--- config.mk ---
export PLATFORM = asap7
export DESIGN_NAME = flag_unit_flat
export DESIGN_NICKNAME = d
export VERILOG_FILES = /design/src/rtl/flag_unit_pkg.sv /design/src/rtl/flag_unit_if.sv /design/src/rtl/flag_unit_flag_reg.sv /design/src/rtl/flag_unit.sv /design/src/flat_wrapper.sv
export SDC_FILE = /design/constraint.sdc
export NUM_CORES = 1
export LEC_CHECK = 0
export ABC_AREA = 1
export BUFFER_PORTS_ARGS = -buffer_cell BUFx2_ASAP7_75t_R
export CELL_PAD_IN_SITES_DETAIL_PLACEMENT = 1
export CELL_PAD_IN_SITES_GLOBAL_PLACEMENT = 1
export CORE_AREA = 1 1 5.1 5.3
export CORNER = TC
export CTS_BUF_LIST = BUFx4_ASAP7_75t_R BUFx8_ASAP7_75t_R
export DETAILED_ROUTE_END_ITERATION = 16
export DIE_AREA = 0 0 6.1 6.3
export PLACE_DENSITY_LB_ADDON = 0.1
export SLEW_MARGIN = 20
export SYNTH_ARGS = -nofsm -noshare
export SYNTH_HDL_FRONTEND = slang
export SYNTH_HIERARCHICAL = 1
export SYNTH_MINIMUM_KEEP_SIZE = 0
export SYNTH_SLANG_ARGS = --single-unit
--- constraint.sdc ---
# times in ps, capacitances in fF
create_clock -name clk -period 480 [get_ports clk]
set_clock_uncertainty 5 [all_clocks]
set_input_delay 72 -clock clk [delete_from_list [all_inputs] [get_ports clk]]
set_output_delay 72 -clock clk [all_outputs]
set_load 3 [all_outputs]
--- src/rtl/flag_unit_pkg.sv ---
// Shared definitions for the condition-flag unit: flag bit positions,
// flag vector width, hazard FSM state encoding and a packing helper.
package flag_unit_pkg;

  localparam int FLAG_W = 4;
  localparam int FLAG_N = 3;
  localparam int FLAG_Z = 2;
  localparam int FLAG_V = 1;
  localparam int FLAG_C = 0;

  typedef logic [FLAG_W-1:0] flags_t;

  typedef enum logic {
    ST_IDLE = 1'b0,
    ST_WAIT = 1'b1
  } fsm_state_e;

  // Build a flag vector in the fixed {N,Z,V,C} order.
  function automatic flags_t pack_flags(input logic n, input logic z,
                                        input logic v, input logic c);
    flags_t f;
    f         = '0;
    f[FLAG_N] = n;
    f[FLAG_Z] = z;
    f[FLAG_V] = v;
    f[FLAG_C] = c;
    return f;
  endfunction

endpackage

--- src/rtl/flag_unit_if.sv ---
// Bundle between the EX ALU / ID branch logic and the flag unit.
// Handshake: there is no valid/ready pair here. ex_valid qualifies the EX
// flag inputs for the current cycle only; flagStall is the sole back-pressure
// signal and, when high, the ID stage must hold its instruction for one more
// cycle (the flag unit never waits on the consumer).
interface flag_unit_if;
  import flag_unit_pkg::*;

  logic   ex_valid;
  logic   ex_setFlags;
  logic   ex_negative;
  logic   ex_overflow;
  logic   ex_carry_out;
  logic   ex_zero;
  logic   id_condBr;
  logic   flush;
  logic   negative;
  logic   overflow;
  logic   carry_out;
  logic   zero;
  logic   flagStall;
  flags_t flags_q;

  // Pipeline side: drives EX/ID status, consumes flags and stall.
  modport master (
    output ex_valid, ex_setFlags, ex_negative, ex_overflow, ex_carry_out,
           ex_zero, id_condBr, flush,
    input  negative, overflow, carry_out, zero, flagStall, flags_q
  );

  // Flag unit side.
  modport slave (
    input  ex_valid, ex_setFlags, ex_negative, ex_overflow, ex_carry_out,
           ex_zero, id_condBr, flush,
    output negative, overflow, carry_out, zero, flagStall, flags_q
  );

endinterface

--- src/rtl/flag_unit_flag_reg.sv ---
// Architectural NZVC register: synchronous reset to a configurable value,
// loads on write enable, otherwise holds.
module flag_reg
  import flag_unit_pkg::*;
#(
  parameter flags_t RESET_FLAGS = '0
) (
  input  logic   clk,
  input  logic   reset,
  input  logic   we,
  input  flags_t wdata,
  output flags_t data_o
);

  flags_t data_q;
  flags_t data_d;

  // Next value: load new flags when written, else hold.
  always_comb begin
    data_d = data_q;
    if (we) begin
      data_d = wdata;
    end
  end

  // Register with synchronous active-high reset.
  always_ff @(posedge clk) begin
    if (reset) begin
      data_q <= RESET_FLAGS;
    end else begin
      data_q <= data_d;
    end
  end

  assign data_o = data_q;

endmodule

--- src/rtl/flag_unit.sv ---
// Condition-flag producer: holds NZVC, and either forwards in-flight EX flags
// to the ID branch logic (FWD_EX=1) or stalls ID for one cycle (FWD_EX=0) so
// a conditional branch never sees stale flags.
module flag_unit
  import flag_unit_pkg::*;
#(
  parameter bit     FWD_EX      = 1'b1,
  parameter flags_t RESET_FLAGS = 4'b0000
) (
  input  logic        clk,
  input  logic        reset,
  flag_unit_if.slave  fif,
  output fsm_state_e  state_o
);

  fsm_state_e state_q;
  fsm_state_e state_d;
  flags_t     ex_flags;
  flags_t     reg_flags;
  flags_t     out_flags;
  logic       wr;
  logic       stall;

  assign ex_flags = pack_flags(fif.ex_negative, fif.ex_zero,
                               fif.ex_overflow, fif.ex_carry_out);

  // A flush kills the EX instruction, so it may neither write nor forward.
  assign wr = fif.ex_valid & fif.ex_setFlags & ~fif.flush;

  flag_reg #(
    .RESET_FLAGS (RESET_FLAGS)
  ) u_flag_reg (
    .clk    (clk),
    .reset  (reset),
    .we     (wr),
    .wdata  (ex_flags),
    .data_o (reg_flags)
  );

  // Flag source for the branch logic: live EX flags when forwarding a write.
  always_comb begin
    out_flags = reg_flags;
    if (FWD_EX && wr) begin
      out_flags = ex_flags;
    end
  end

  // Hazard FSM: one stall cycle while a flag-setter in EX meets a B.cond in
  // ID; in WAIT the new flags are architectural, so the branch resolves.
  always_comb begin
    state_d = state_q;
    stall   = 1'b0;
    if (!FWD_EX) begin
      case (state_q)
        ST_IDLE: begin
          if (fif.id_condBr && wr) begin
            stall   = 1'b1;
            state_d = ST_WAIT;
          end
        end
        ST_WAIT: begin
          state_d = ST_IDLE;
        end
        default: begin
          state_d = ST_IDLE;
        end
      endcase
    end
  end

  // State register; reset also abandons any pending WAIT.
  always_ff @(posedge clk) begin
    if (reset) begin
      state_q <= ST_IDLE;
    end else begin
      state_q <= state_d;
    end
  end

  assign fif.negative  = out_flags[FLAG_N];
  assign fif.zero      = out_flags[FLAG_Z];
  assign fif.overflow  = out_flags[FLAG_V];
  assign fif.carry_out = out_flags[FLAG_C];
  assign fif.flagStall = stall;
  assign fif.flags_q   = reg_flags;
  assign state_o       = state_q;

endmodule

--- src/flat_wrapper.sv ---
// flat-port wrapper written by rule: the top's interface ports become plain ports
module flag_unit_flat import flag_unit_pkg::*;
#(
  parameter bit     FWD_EX      = 1'b1,
  parameter flags_t RESET_FLAGS = 4'b0000
)
  (clk, reset, state_o, fif_ex_valid, fif_ex_setFlags, fif_ex_negative, fif_ex_overflow, fif_ex_carry_out, fif_ex_zero, fif_id_condBr, fif_flush, fif_negative, fif_overflow, fif_carry_out, fif_zero, fif_flagStall, fif_flags_q);
  flag_unit_if fif_i ();
  input  logic clk;
  input  logic reset;
  output fsm_state_e state_o;
  input wire logic [$bits(fif_i.ex_valid)-1:0] fif_ex_valid;
  input wire logic [$bits(fif_i.ex_setFlags)-1:0] fif_ex_setFlags;
  input wire logic [$bits(fif_i.ex_negative)-1:0] fif_ex_negative;
  input wire logic [$bits(fif_i.ex_overflow)-1:0] fif_ex_overflow;
  input wire logic [$bits(fif_i.ex_carry_out)-1:0] fif_ex_carry_out;
  input wire logic [$bits(fif_i.ex_zero)-1:0] fif_ex_zero;
  input wire logic [$bits(fif_i.id_condBr)-1:0] fif_id_condBr;
  input wire logic [$bits(fif_i.flush)-1:0] fif_flush;
  output wire logic [$bits(fif_i.negative)-1:0] fif_negative;
  output wire logic [$bits(fif_i.overflow)-1:0] fif_overflow;
  output wire logic [$bits(fif_i.carry_out)-1:0] fif_carry_out;
  output wire logic [$bits(fif_i.zero)-1:0] fif_zero;
  output wire logic [$bits(fif_i.flagStall)-1:0] fif_flagStall;
  output wire logic [$bits(fif_i.flags_q)-1:0] fif_flags_q;
  assign fif_i.ex_valid = fif_ex_valid;
  assign fif_i.ex_setFlags = fif_ex_setFlags;
  assign fif_i.ex_negative = fif_ex_negative;
  assign fif_i.ex_overflow = fif_ex_overflow;
  assign fif_i.ex_carry_out = fif_ex_carry_out;
  assign fif_i.ex_zero = fif_ex_zero;
  assign fif_i.id_condBr = fif_id_condBr;
  assign fif_i.flush = fif_flush;
  assign fif_negative = fif_i.negative;
  assign fif_overflow = fif_i.overflow;
  assign fif_carry_out = fif_i.carry_out;
  assign fif_zero = fif_i.zero;
  assign fif_flagStall = fif_i.flagStall;
  assign fif_flags_q = fif_i.flags_q;
  flag_unit #(.FWD_EX(FWD_EX), .RESET_FLAGS(RESET_FLAGS)) u_core (.clk(clk), .reset(reset), .fif(fif_i), .state_o(state_o));
endmodule
==> flow_results.xml, run 1 <==
<?xml version="1.0" encoding="UTF-8"?>
<metrics>
  <group name="clocking">
    <metric name="h-tree-depth" unit="">1</metric>
    <metric name="post-cts-setup-buffers" unit="">0</metric>
    <metric name="postCtsHoldBufs" unit="">0</metric>
    <metric name="clk_latency" unit="ps">44</metric>
    <metric name="cts_resized" unit="">0</metric>
    <metric name="numClockSinks" unit="">4</metric>
    <metric name="cts.clk_slew.worst_paths" unit="ps">10</metric>
    <metric name="tritoncts.num_buffers" unit="">3</metric>
    <metric name="cts_buffer_depth" unit="">2</metric>
    <metric name="clock_tree_from_tritoncts" unit="">built</metric>
    <metric name="cts-root-buf" unit="">BUFx4</metric>
  </group>
  <group name="logic_synthesis">
    <metric name="syn_inst" unit="">43</metric>
    <metric name="syn_area_per_cell" unit="µm²">0.1278</metric>
    <metric name="synth.lib_cells_used.distinct" unit="">13</metric>
    <metric name="synth.top_cells.by_count" unit="">12 x OAI21x1, 8 x NOR2x2, 6 x INVx2</metric>
    <metric name="async_reset_ff_frac" unit="">0</metric>
    <metric name="synthFlopType" unit="">DFFHQNx1</metric>
    <metric name="yosys.area.top_type_share" unit="">0.2546</metric>
    <metric name="synthTopCellsByArea" unit="">OAI21x1 25%, DFFHQNx1 21%, NOR2x2 21%</metric>
    <metric name="number_of_synthesized_register_bits" unit="">4</metric>
    <metric name="share_of_the_yosys_chip_area_belonging_to_registers" unit="">0.2122</metric>
    <metric name="yosysWarningCount" unit="">34</metric>
    <metric name="cell_with_the_most_instances_after_synthesis" unit="">OAI21x1</metric>
    <metric name="synth_largest_area_cell" unit="">OAI21x1</metric>
    <metric name="synth.cell_area" unit="µm²">5.497</metric>
  </group>
  <group name="worst_hold_path">
    <metric name="worstHoldPathCells" unit="">3</metric>
    <metric name="min_delay_worst_endpoint" unit="">u_core/u_flag_reg/data_o[0]$_SDFFE_PP0P_</metric>
    <metric name="holdCritPathClass" unit="">in2reg</metric>
    <metric name="hold_path.startpoint" unit="">fif_ex_carry_out</metric>
  </group>
  <group name="global_route">
    <metric name="grt_pass1_wl" unit="µm">156</metric>
    <metric name="grt.overflow.total" unit="">0</metric>
    <metric name="maximum_number_of_pins_on_one_net_before_global_route_repair" unit="">6</metric>
    <metric name="grt_pass1_vias" unit="">425</metric>
    <metric name="global_route.usage.total" unit="">0.03326</metric>
  </group>
  <group name="die">
    <metric name="design.core.area" unit="µm²">16.40</metric>
    <metric name="boundaryPins" unit="">20</metric>
    <metric name="initial_utilization" unit="">0.3351</metric>
    <metric name="floorplan.die.height" unit="µm">6.300</metric>
    <metric name="placement_rows" unit="">15</metric>
    <metric name="fp.dieArea" unit="µm²">38.43</metric>
    <metric name="fp.dieW" unit="µm">6.100</metric>
  </group>
  <group name="critical_path">
    <metric name="critical_path_required" unit="ps">403</metric>
    <metric name="rr_endpoint" unit="">u_core/u_flag_reg/data_o[2]$_SDFFE_PP0P_</metric>
    <metric name="worst_ep_arrival" unit="ps">174</metric>
    <metric name="r2r_cells" unit="">3</metric>
    <metric name="critical-path-max-stage-delay" unit="ps">29</metric>
    <metric name="crit_path_start_kind" unit="">primary input</metric>
    <metric name="regToRegStartpoint" unit="">u_core/u_flag_reg/data_o[2]$_SDFFE_PP0P_</metric>
    <metric name="regToRegSetupSlack" unit="ps">369</metric>
    <metric name="setup.worst_path.end_class" unit="">output port</metric>
    <metric name="critical-path-slowest-cell" unit="">NAND2x1</metric>
    <metric name="worstPathCellList" unit="">BUFx2 &gt; NAND2x1 &gt; OAI21x1 &gt; OAI21x1 &gt; BUFx2</metric>
    <metric name="kind_of_cell_with_the_highest_combined_delay_on_the_critical_path" unit="">buffers and inverters</metric>
    <metric name="cp.buffers_inverters" unit="">2</metric>
    <metric name="critPathMaxFanout" unit="">4</metric>
    <metric name="criticalPathCategory" unit="">in2out</metric>
  </group>
  <group name="drt">
    <metric name="detail_route.drc_violations" unit="">0</metric>
    <metric name="ant_nets" unit="">0</metric>
    <metric name="dr_wl_m4" unit="µm">8</metric>
    <metric name="routed_vias_inst" unit="">4.090</metric>
    <metric name="dr.pass1.iters" unit="">2</metric>
    <metric name="detail_route.iter0.violations" unit="">2</metric>
    <metric name="wl_per_cell" unit="µm">0.9663</metric>
    <metric name="routedLengthm2" unit="µm">23</metric>
    <metric name="detail_route.wirelength" unit="µm">86</metric>
    <metric name="via_count" unit="">364</metric>
    <metric name="route.m3.wl" unit="µm">43</metric>
  </group>
  <group name="layout">
    <metric name="layout.cells.non_filler" unit="">89</metric>
    <metric name="largest_register_ff_count" unit="">4</metric>
    <metric name="layout-drive-gt1-share" unit="">0.6102</metric>
    <metric name="design_area" unit="µm²">7.334</metric>
    <metric name="multi_input_area" unit="µm²">2.945</metric>
    <metric name="register_area" unit="µm²">1.166</metric>
    <metric name="antenna_cells_inserted" unit="">0</metric>
    <metric name="finish.utilization" unit="">0.4471</metric>
    <metric name="n_fill_cell" unit="">119</metric>
    <metric name="syn2layout_area_growth" unit="%">33.41</metric>
    <metric name="layout.nets" unit="">71</metric>
  </group>
  <group name="outcome">
    <metric name="run_status" unit="">complete, no violations</metric>
  </group>
  <group name="place">
    <metric name="globalplace.congestion" unit="">0.4639</metric>
    <metric name="pre_cts_setup_slack" unit="ps">228.5</metric>
    <metric name="place.detailed.instances" unit="">86</metric>
    <metric name="placedInstanceArea" unit="µm²">7.028</metric>
    <metric name="dpl.hpwl" unit="µm">84.70</metric>
    <metric name="buffer_ports.inserted" unit="">16</metric>
  </group>
  <group name="sta">
    <metric name="final_max_slew_viol_count" unit="">0</metric>
    <metric name="timing.setup.tns" unit="ps">0</metric>
    <metric name="final_hold_viol_count" unit="">0</metric>
    <metric name="fin_worst_hold_slack" unit="ps">49.80</metric>
    <metric name="timing.final.crit_period" unit="ps">251.0</metric>
    <metric name="finalSetupViolCount" unit="">0</metric>
    <metric name="maxSlewHeadroom" unit="">0.8290</metric>
    <metric name="fmax" unit="MHz">3984</metric>
    <metric name="rsz0062_at_grt" unit="">no</metric>
    <metric name="timing.final.ws_setup" unit="ps">229.0</metric>
    <metric name="final_min_period_over_clock_period" unit="">0.5229</metric>
    <metric name="worst_max_slew_pin_slew" unit="ps">54.71</metric>
  </group>
  <group name="pwr">
    <metric name="p_per_area" unit="nW/µm²">4894</metric>
    <metric name="max-vdd-ir-drop" unit="mV">0.7084</metric>
    <metric name="leakagePower" unit="nW">6.324</metric>
    <metric name="design_power_total" unit="µW">35.89</metric>
  </group>
  <group name="flow_run">
    <metric name="max-cap-violations" unit="">0</metric>
  </group>
</metrics>
-- where the power goes --
group	total (mW)	internal (mW)	switching [mW]
clock network	0.0149	0.0111	0.00379
registers	0.0109	0.0106	0.000242
logic	0.0101	0.00343	0.00671
-- worst max-delay path by stage --
stage                      start       endpoint  slack (ps)  cells past startpoint
floorplan              fif_flush  fif_carry_out         266                      4
CTS                 fif_ex_valid  fif_carry_out         228                      5
detailed placement     fif_flush  fif_carry_out         229                      5
finish              fif_ex_valid  fif_carry_out         229                      5
global placement    fif_ex_valid  fif_carry_out         228                      5
global route           fif_flush  fif_carry_out         223                      5
-- cell usage in the layout (no fill, tap or decap), drive strengths merged --
| master | count |
|---|---|
| BUF | 19 |
| OAI21 | 12 |
| INV | 12 |
| NOR2 | 8 |
| DFFHQN | 4 |
| TIELO | 2 |
| NAND3 | 1 |
| NAND2 | 1 |
-- kinds of logic after synthesis --
| logic type | after synthesis | synth area share |
|---|---|---|
| AO/OA/AOI/OAI | 12 | 0.2546 |
| buffers and inverters | 16 | 0.2440 |
| flip-flops | 4 | 0.2122 |
| other | 1 | 0.007958 |
| AND/OR/NAND/NOR | 10 | 0.2812 |
-- layer usage --
| metal | GRT usage | part of all wire | up-vias |
|---|---|---|---|
| M1 | - | - | 154 |
| M2 | 0.05312 | 0.27 | 169 |
| M3 | 0.06347 | 0.50 | 22 |
| M4 | 0.01491 | 0.093 | 19 |
| M5 | 0.03264 | 0.13 | 0 |
| M6 | 0 | 0 | 0 |
| M7 | 0 | 0 | - |
-- area by class of cell --
type	count	area share
multi-input combinational	22	0.4016
sequential	4	0.1590
timing repair buffer	16	0.1590
tap	30	0.1193
inverter	12	0.1074
clock buffer	3	0.04175
tie	2	0.01193
-- worst reg2reg max path, stage delays in order (launching register included) --
cell and delay [ps]:
DFFHQNx1 51, INVx2 17, OAI21x1 16, NOR2x2 11
No activity file was read; power rests on OpenSTA's default activity.
==> run 2: changes to the inputs <==
Clock period 480 ps to 250 ps, I/O delays scaled along.
==> run 2 against run 1 <==
Net effect:
- power up 92%
- largest cell class unchanged
- critical endpoint unchanged
- clock-buffer cell count unchanged
- largest power group unchanged
- utilization unchanged
- flip-flop and latch count unchanged
- routed wire length up 1.2%
==> flow_results.xml, run 2 (synthesis results as in run 1) <==
<?xml version="1.0" encoding="UTF-8"?>
<metrics>
  <group name="sta">
    <metric name="rsz0062_at_grt" unit="">no</metric>
    <metric name="maxSlewHeadroom" unit="">0.8294</metric>
    <metric name="timing.final.ws_setup" unit="ps">47.30</metric>
    <metric name="fmax" unit="MHz">4933</metric>
    <metric name="timing.setup.tns" unit="ps">0</metric>
    <metric name="finalSetupViolCount" unit="">0</metric>
    <metric name="final_min_period_over_clock_period" unit="">0.8108</metric>
    <metric name="fin_worst_hold_slack" unit="ps">15.22</metric>
    <metric name="final_hold_viol_count" unit="">0</metric>
    <metric name="worst_max_slew_pin_slew" unit="ps">54.59</metric>
    <metric name="timing.final.crit_period" unit="ps">202.7</metric>
    <metric name="final_max_slew_viol_count" unit="">0</metric>
  </group>
  <group name="worst_hold_path">
    <metric name="hold_path.startpoint" unit="">fif_ex_zero</metric>
    <metric name="holdCritPathClass" unit="">in2reg</metric>
  </group>
  <group name="clocking">
    <metric name="cts_buffer_depth" unit="">2</metric>
    <metric name="post-cts-setup-buffers" unit="">0</metric>
    <metric name="numClockSinks" unit="">4</metric>
    <metric name="postCtsHoldBufs" unit="">0</metric>
    <metric name="clock_tree_from_tritoncts" unit="">built</metric>
    <metric name="tritoncts.num_buffers" unit="">3</metric>
    <metric name="cts-root-buf" unit="">BUFx4</metric>
    <metric name="h-tree-depth" unit="">1</metric>
    <metric name="cts_resized" unit="">0</metric>
    <metric name="clk_latency" unit="ps">44</metric>
    <metric name="cts.clk_slew.worst_paths" unit="ps">10</metric>
  </group>
  <group name="layout">
    <metric name="largest_register_ff_count" unit="">4</metric>
    <metric name="finish.utilization" unit="">0.4471</metric>
    <metric name="mostFrequentLayoutCells" unit="">16 x BUFx2, 12 x OAI21x1, 8 x NOR2x2</metric>
    <metric name="antenna_cells_inserted" unit="">0</metric>
    <metric name="layout-drive-gt1-share" unit="">0.6102</metric>
    <metric name="layout.nets" unit="">71</metric>
    <metric name="mostFrequentLayoutCell" unit="">BUFx2</metric>
    <metric name="syn2layout_area_growth" unit="%">33.41</metric>
    <metric name="multi_input_area" unit="µm²">2.945</metric>
    <metric name="n_fill_cell" unit="">118</metric>
    <metric name="register_area" unit="µm²">1.166</metric>
  </group>
  <group name="critical_path">
    <metric name="regToRegStartpoint" unit="">u_core/u_flag_reg/data_o[2]$_SDFFE_PP0P_</metric>
    <metric name="worst_ep_arrival" unit="ps">160</metric>
    <metric name="crit_path_start_kind" unit="">flop</metric>
    <metric name="setup.worst_path.end_class" unit="">output port</metric>
    <metric name="cp_launch_point" unit="">u_core/u_flag_reg/data_o[0]$_SDFFE_PP0P_</metric>
    <metric name="critical_path_required" unit="ps">208</metric>
    <metric name="criticalPathCategory" unit="">reg2out</metric>
    <metric name="critPathMaxFanout" unit="">3</metric>
  </group>
  <group name="die">
    <metric name="placement_rows" unit="">15</metric>
    <metric name="boundaryPins" unit="">20</metric>
    <metric name="initial_utilization" unit="">0.3351</metric>
    <metric name="fp.dieArea" unit="µm²">38.43</metric>
    <metric name="fp.dieW" unit="µm">6.100</metric>
    <metric name="design.core.area" unit="µm²">16.40</metric>
    <metric name="floorplan.die.height" unit="µm">6.300</metric>
  </group>
  <group name="drt">
    <metric name="routed_vias_inst" unit="">4.303</metric>
    <metric name="wl_per_cell" unit="µm">0.9775</metric>
    <metric name="dr.pass1.iters" unit="">1</metric>
    <metric name="dr_wl_m4" unit="µm">7</metric>
    <metric name="topRoutingLayerUsed" unit="">M5</metric>
    <metric name="via_count" unit="">383</metric>
    <metric name="route.m3.wl" unit="µm">42</metric>
    <metric name="detail_route.drc_violations" unit="">0</metric>
    <metric name="ant_nets" unit="">0</metric>
    <metric name="routedLengthm2" unit="µm">24</metric>
    <metric name="detail_route.wirelength" unit="µm">87</metric>
    <metric name="detail_route.iter0.violations" unit="">0</metric>
  </group>
  <group name="place">
    <metric name="dpl.hpwl" unit="µm">85</metric>
    <metric name="buffer_ports.inserted" unit="">16</metric>
    <metric name="pre_cts_setup_slack" unit="ps">49.44</metric>
    <metric name="globalplace.congestion" unit="">0.4639</metric>
  </group>
  <group name="outcome">
    <metric name="run_status" unit="">complete, no violations</metric>
  </group>
  <group name="pwr">
    <metric name="pwr-share-seq" unit="">0.304</metric>
    <metric name="clock_network_fraction_of_total_power" unit="">0.413</metric>
    <metric name="power.net_switching" unit="µW">20.55</metric>
    <metric name="p_sw_frac" unit="">0.2986</metric>
    <metric name="p_per_area" unit="nW/µm²">9387</metric>
    <metric name="power.share.combinational" unit="">0.283</metric>
    <metric name="max-vdd-ir-drop" unit="mV">1.311</metric>
    <metric name="power_report.internal_total" unit="µW">48.28</metric>
    <metric name="design_power_total" unit="µW">68.84</metric>
    <metric name="leakagePower" unit="nW">6.324</metric>
  </group>
  <group name="flow_run">
    <metric name="max-cap-violations" unit="">0</metric>
  </group>
  <group name="global_route">
    <metric name="grt_pass1_wl" unit="µm">155</metric>
    <metric name="maximum_number_of_pins_on_one_net_before_global_route_repair" unit="">6</metric>
    <metric name="grt_pass1_vias" unit="">430</metric>
    <metric name="global_route.usage.total" unit="">0.03306</metric>
    <metric name="grt.overflow.total" unit="">0</metric>
  </group>
</metrics>
## run 2: path summary, 6_finish.rpt
path         cells past startpoint  slack (ps)                                  endpoint
max reg2reg                      3         140  u_core/u_flag_reg/data_o[2]$_SDFFE_PP0P_
min reg2reg                      3          66  u_core/u_flag_reg/data_o[3]$_SDFFE_PP0P_
max                              4          47                             fif_carry_out
min                              3          15  u_core/u_flag_reg/data_o[2]$_SDFFE_PP0P_
## run 2: metrics by stage
stage / cells / area [µm²]
6_report: 89 / 7.334
5_1_grt: 89 / 7.334
3_3_place_gp: 86 / 7.028
3_5_place_dp: 86 / 7.028
4_1_cts: 89 / 7.334
2_1_floorplan: 44 / 5.540
## run 2: cell type report
cell class / count / area share
multi-input cells: 22 / 0.4016
flip-flops and latches: 4 / 0.1590
repair buffers: 16 / 0.1590
well taps: 30 / 0.1193
inverters: 12 / 0.1074
clock buffers: 3 / 0.04175
tie cells: 2 / 0.01193
## run 2: routing by layer
layer	global-route usage	up-vias
M7	0	-
M6	0	0
M5	0.03482	0
M4	0.01376	23
M3	0.06265	22
M2	0.05199	184
M1	-	154
## run 2: power by group through the flow
stage	Combinational, mW	Clock [mW]	Sequential (mW)
floorplan	0.0151	0	0.0213
global placement	0.0197	0	0.0213
detailed placement	0.0197	0	0.0213
CTS	0.0198	0.0286	0.0209
global route	0.0205	0.0290	0.0210
finish	0.0195	0.0285	0.0209
## run 2: worst max-delay path: stages, from the launching register on
cell and delay [ps]:
DFFHQNx1 51, INVx2 16, OAI21x1 14, OAI21x1 10
BUFx2 25
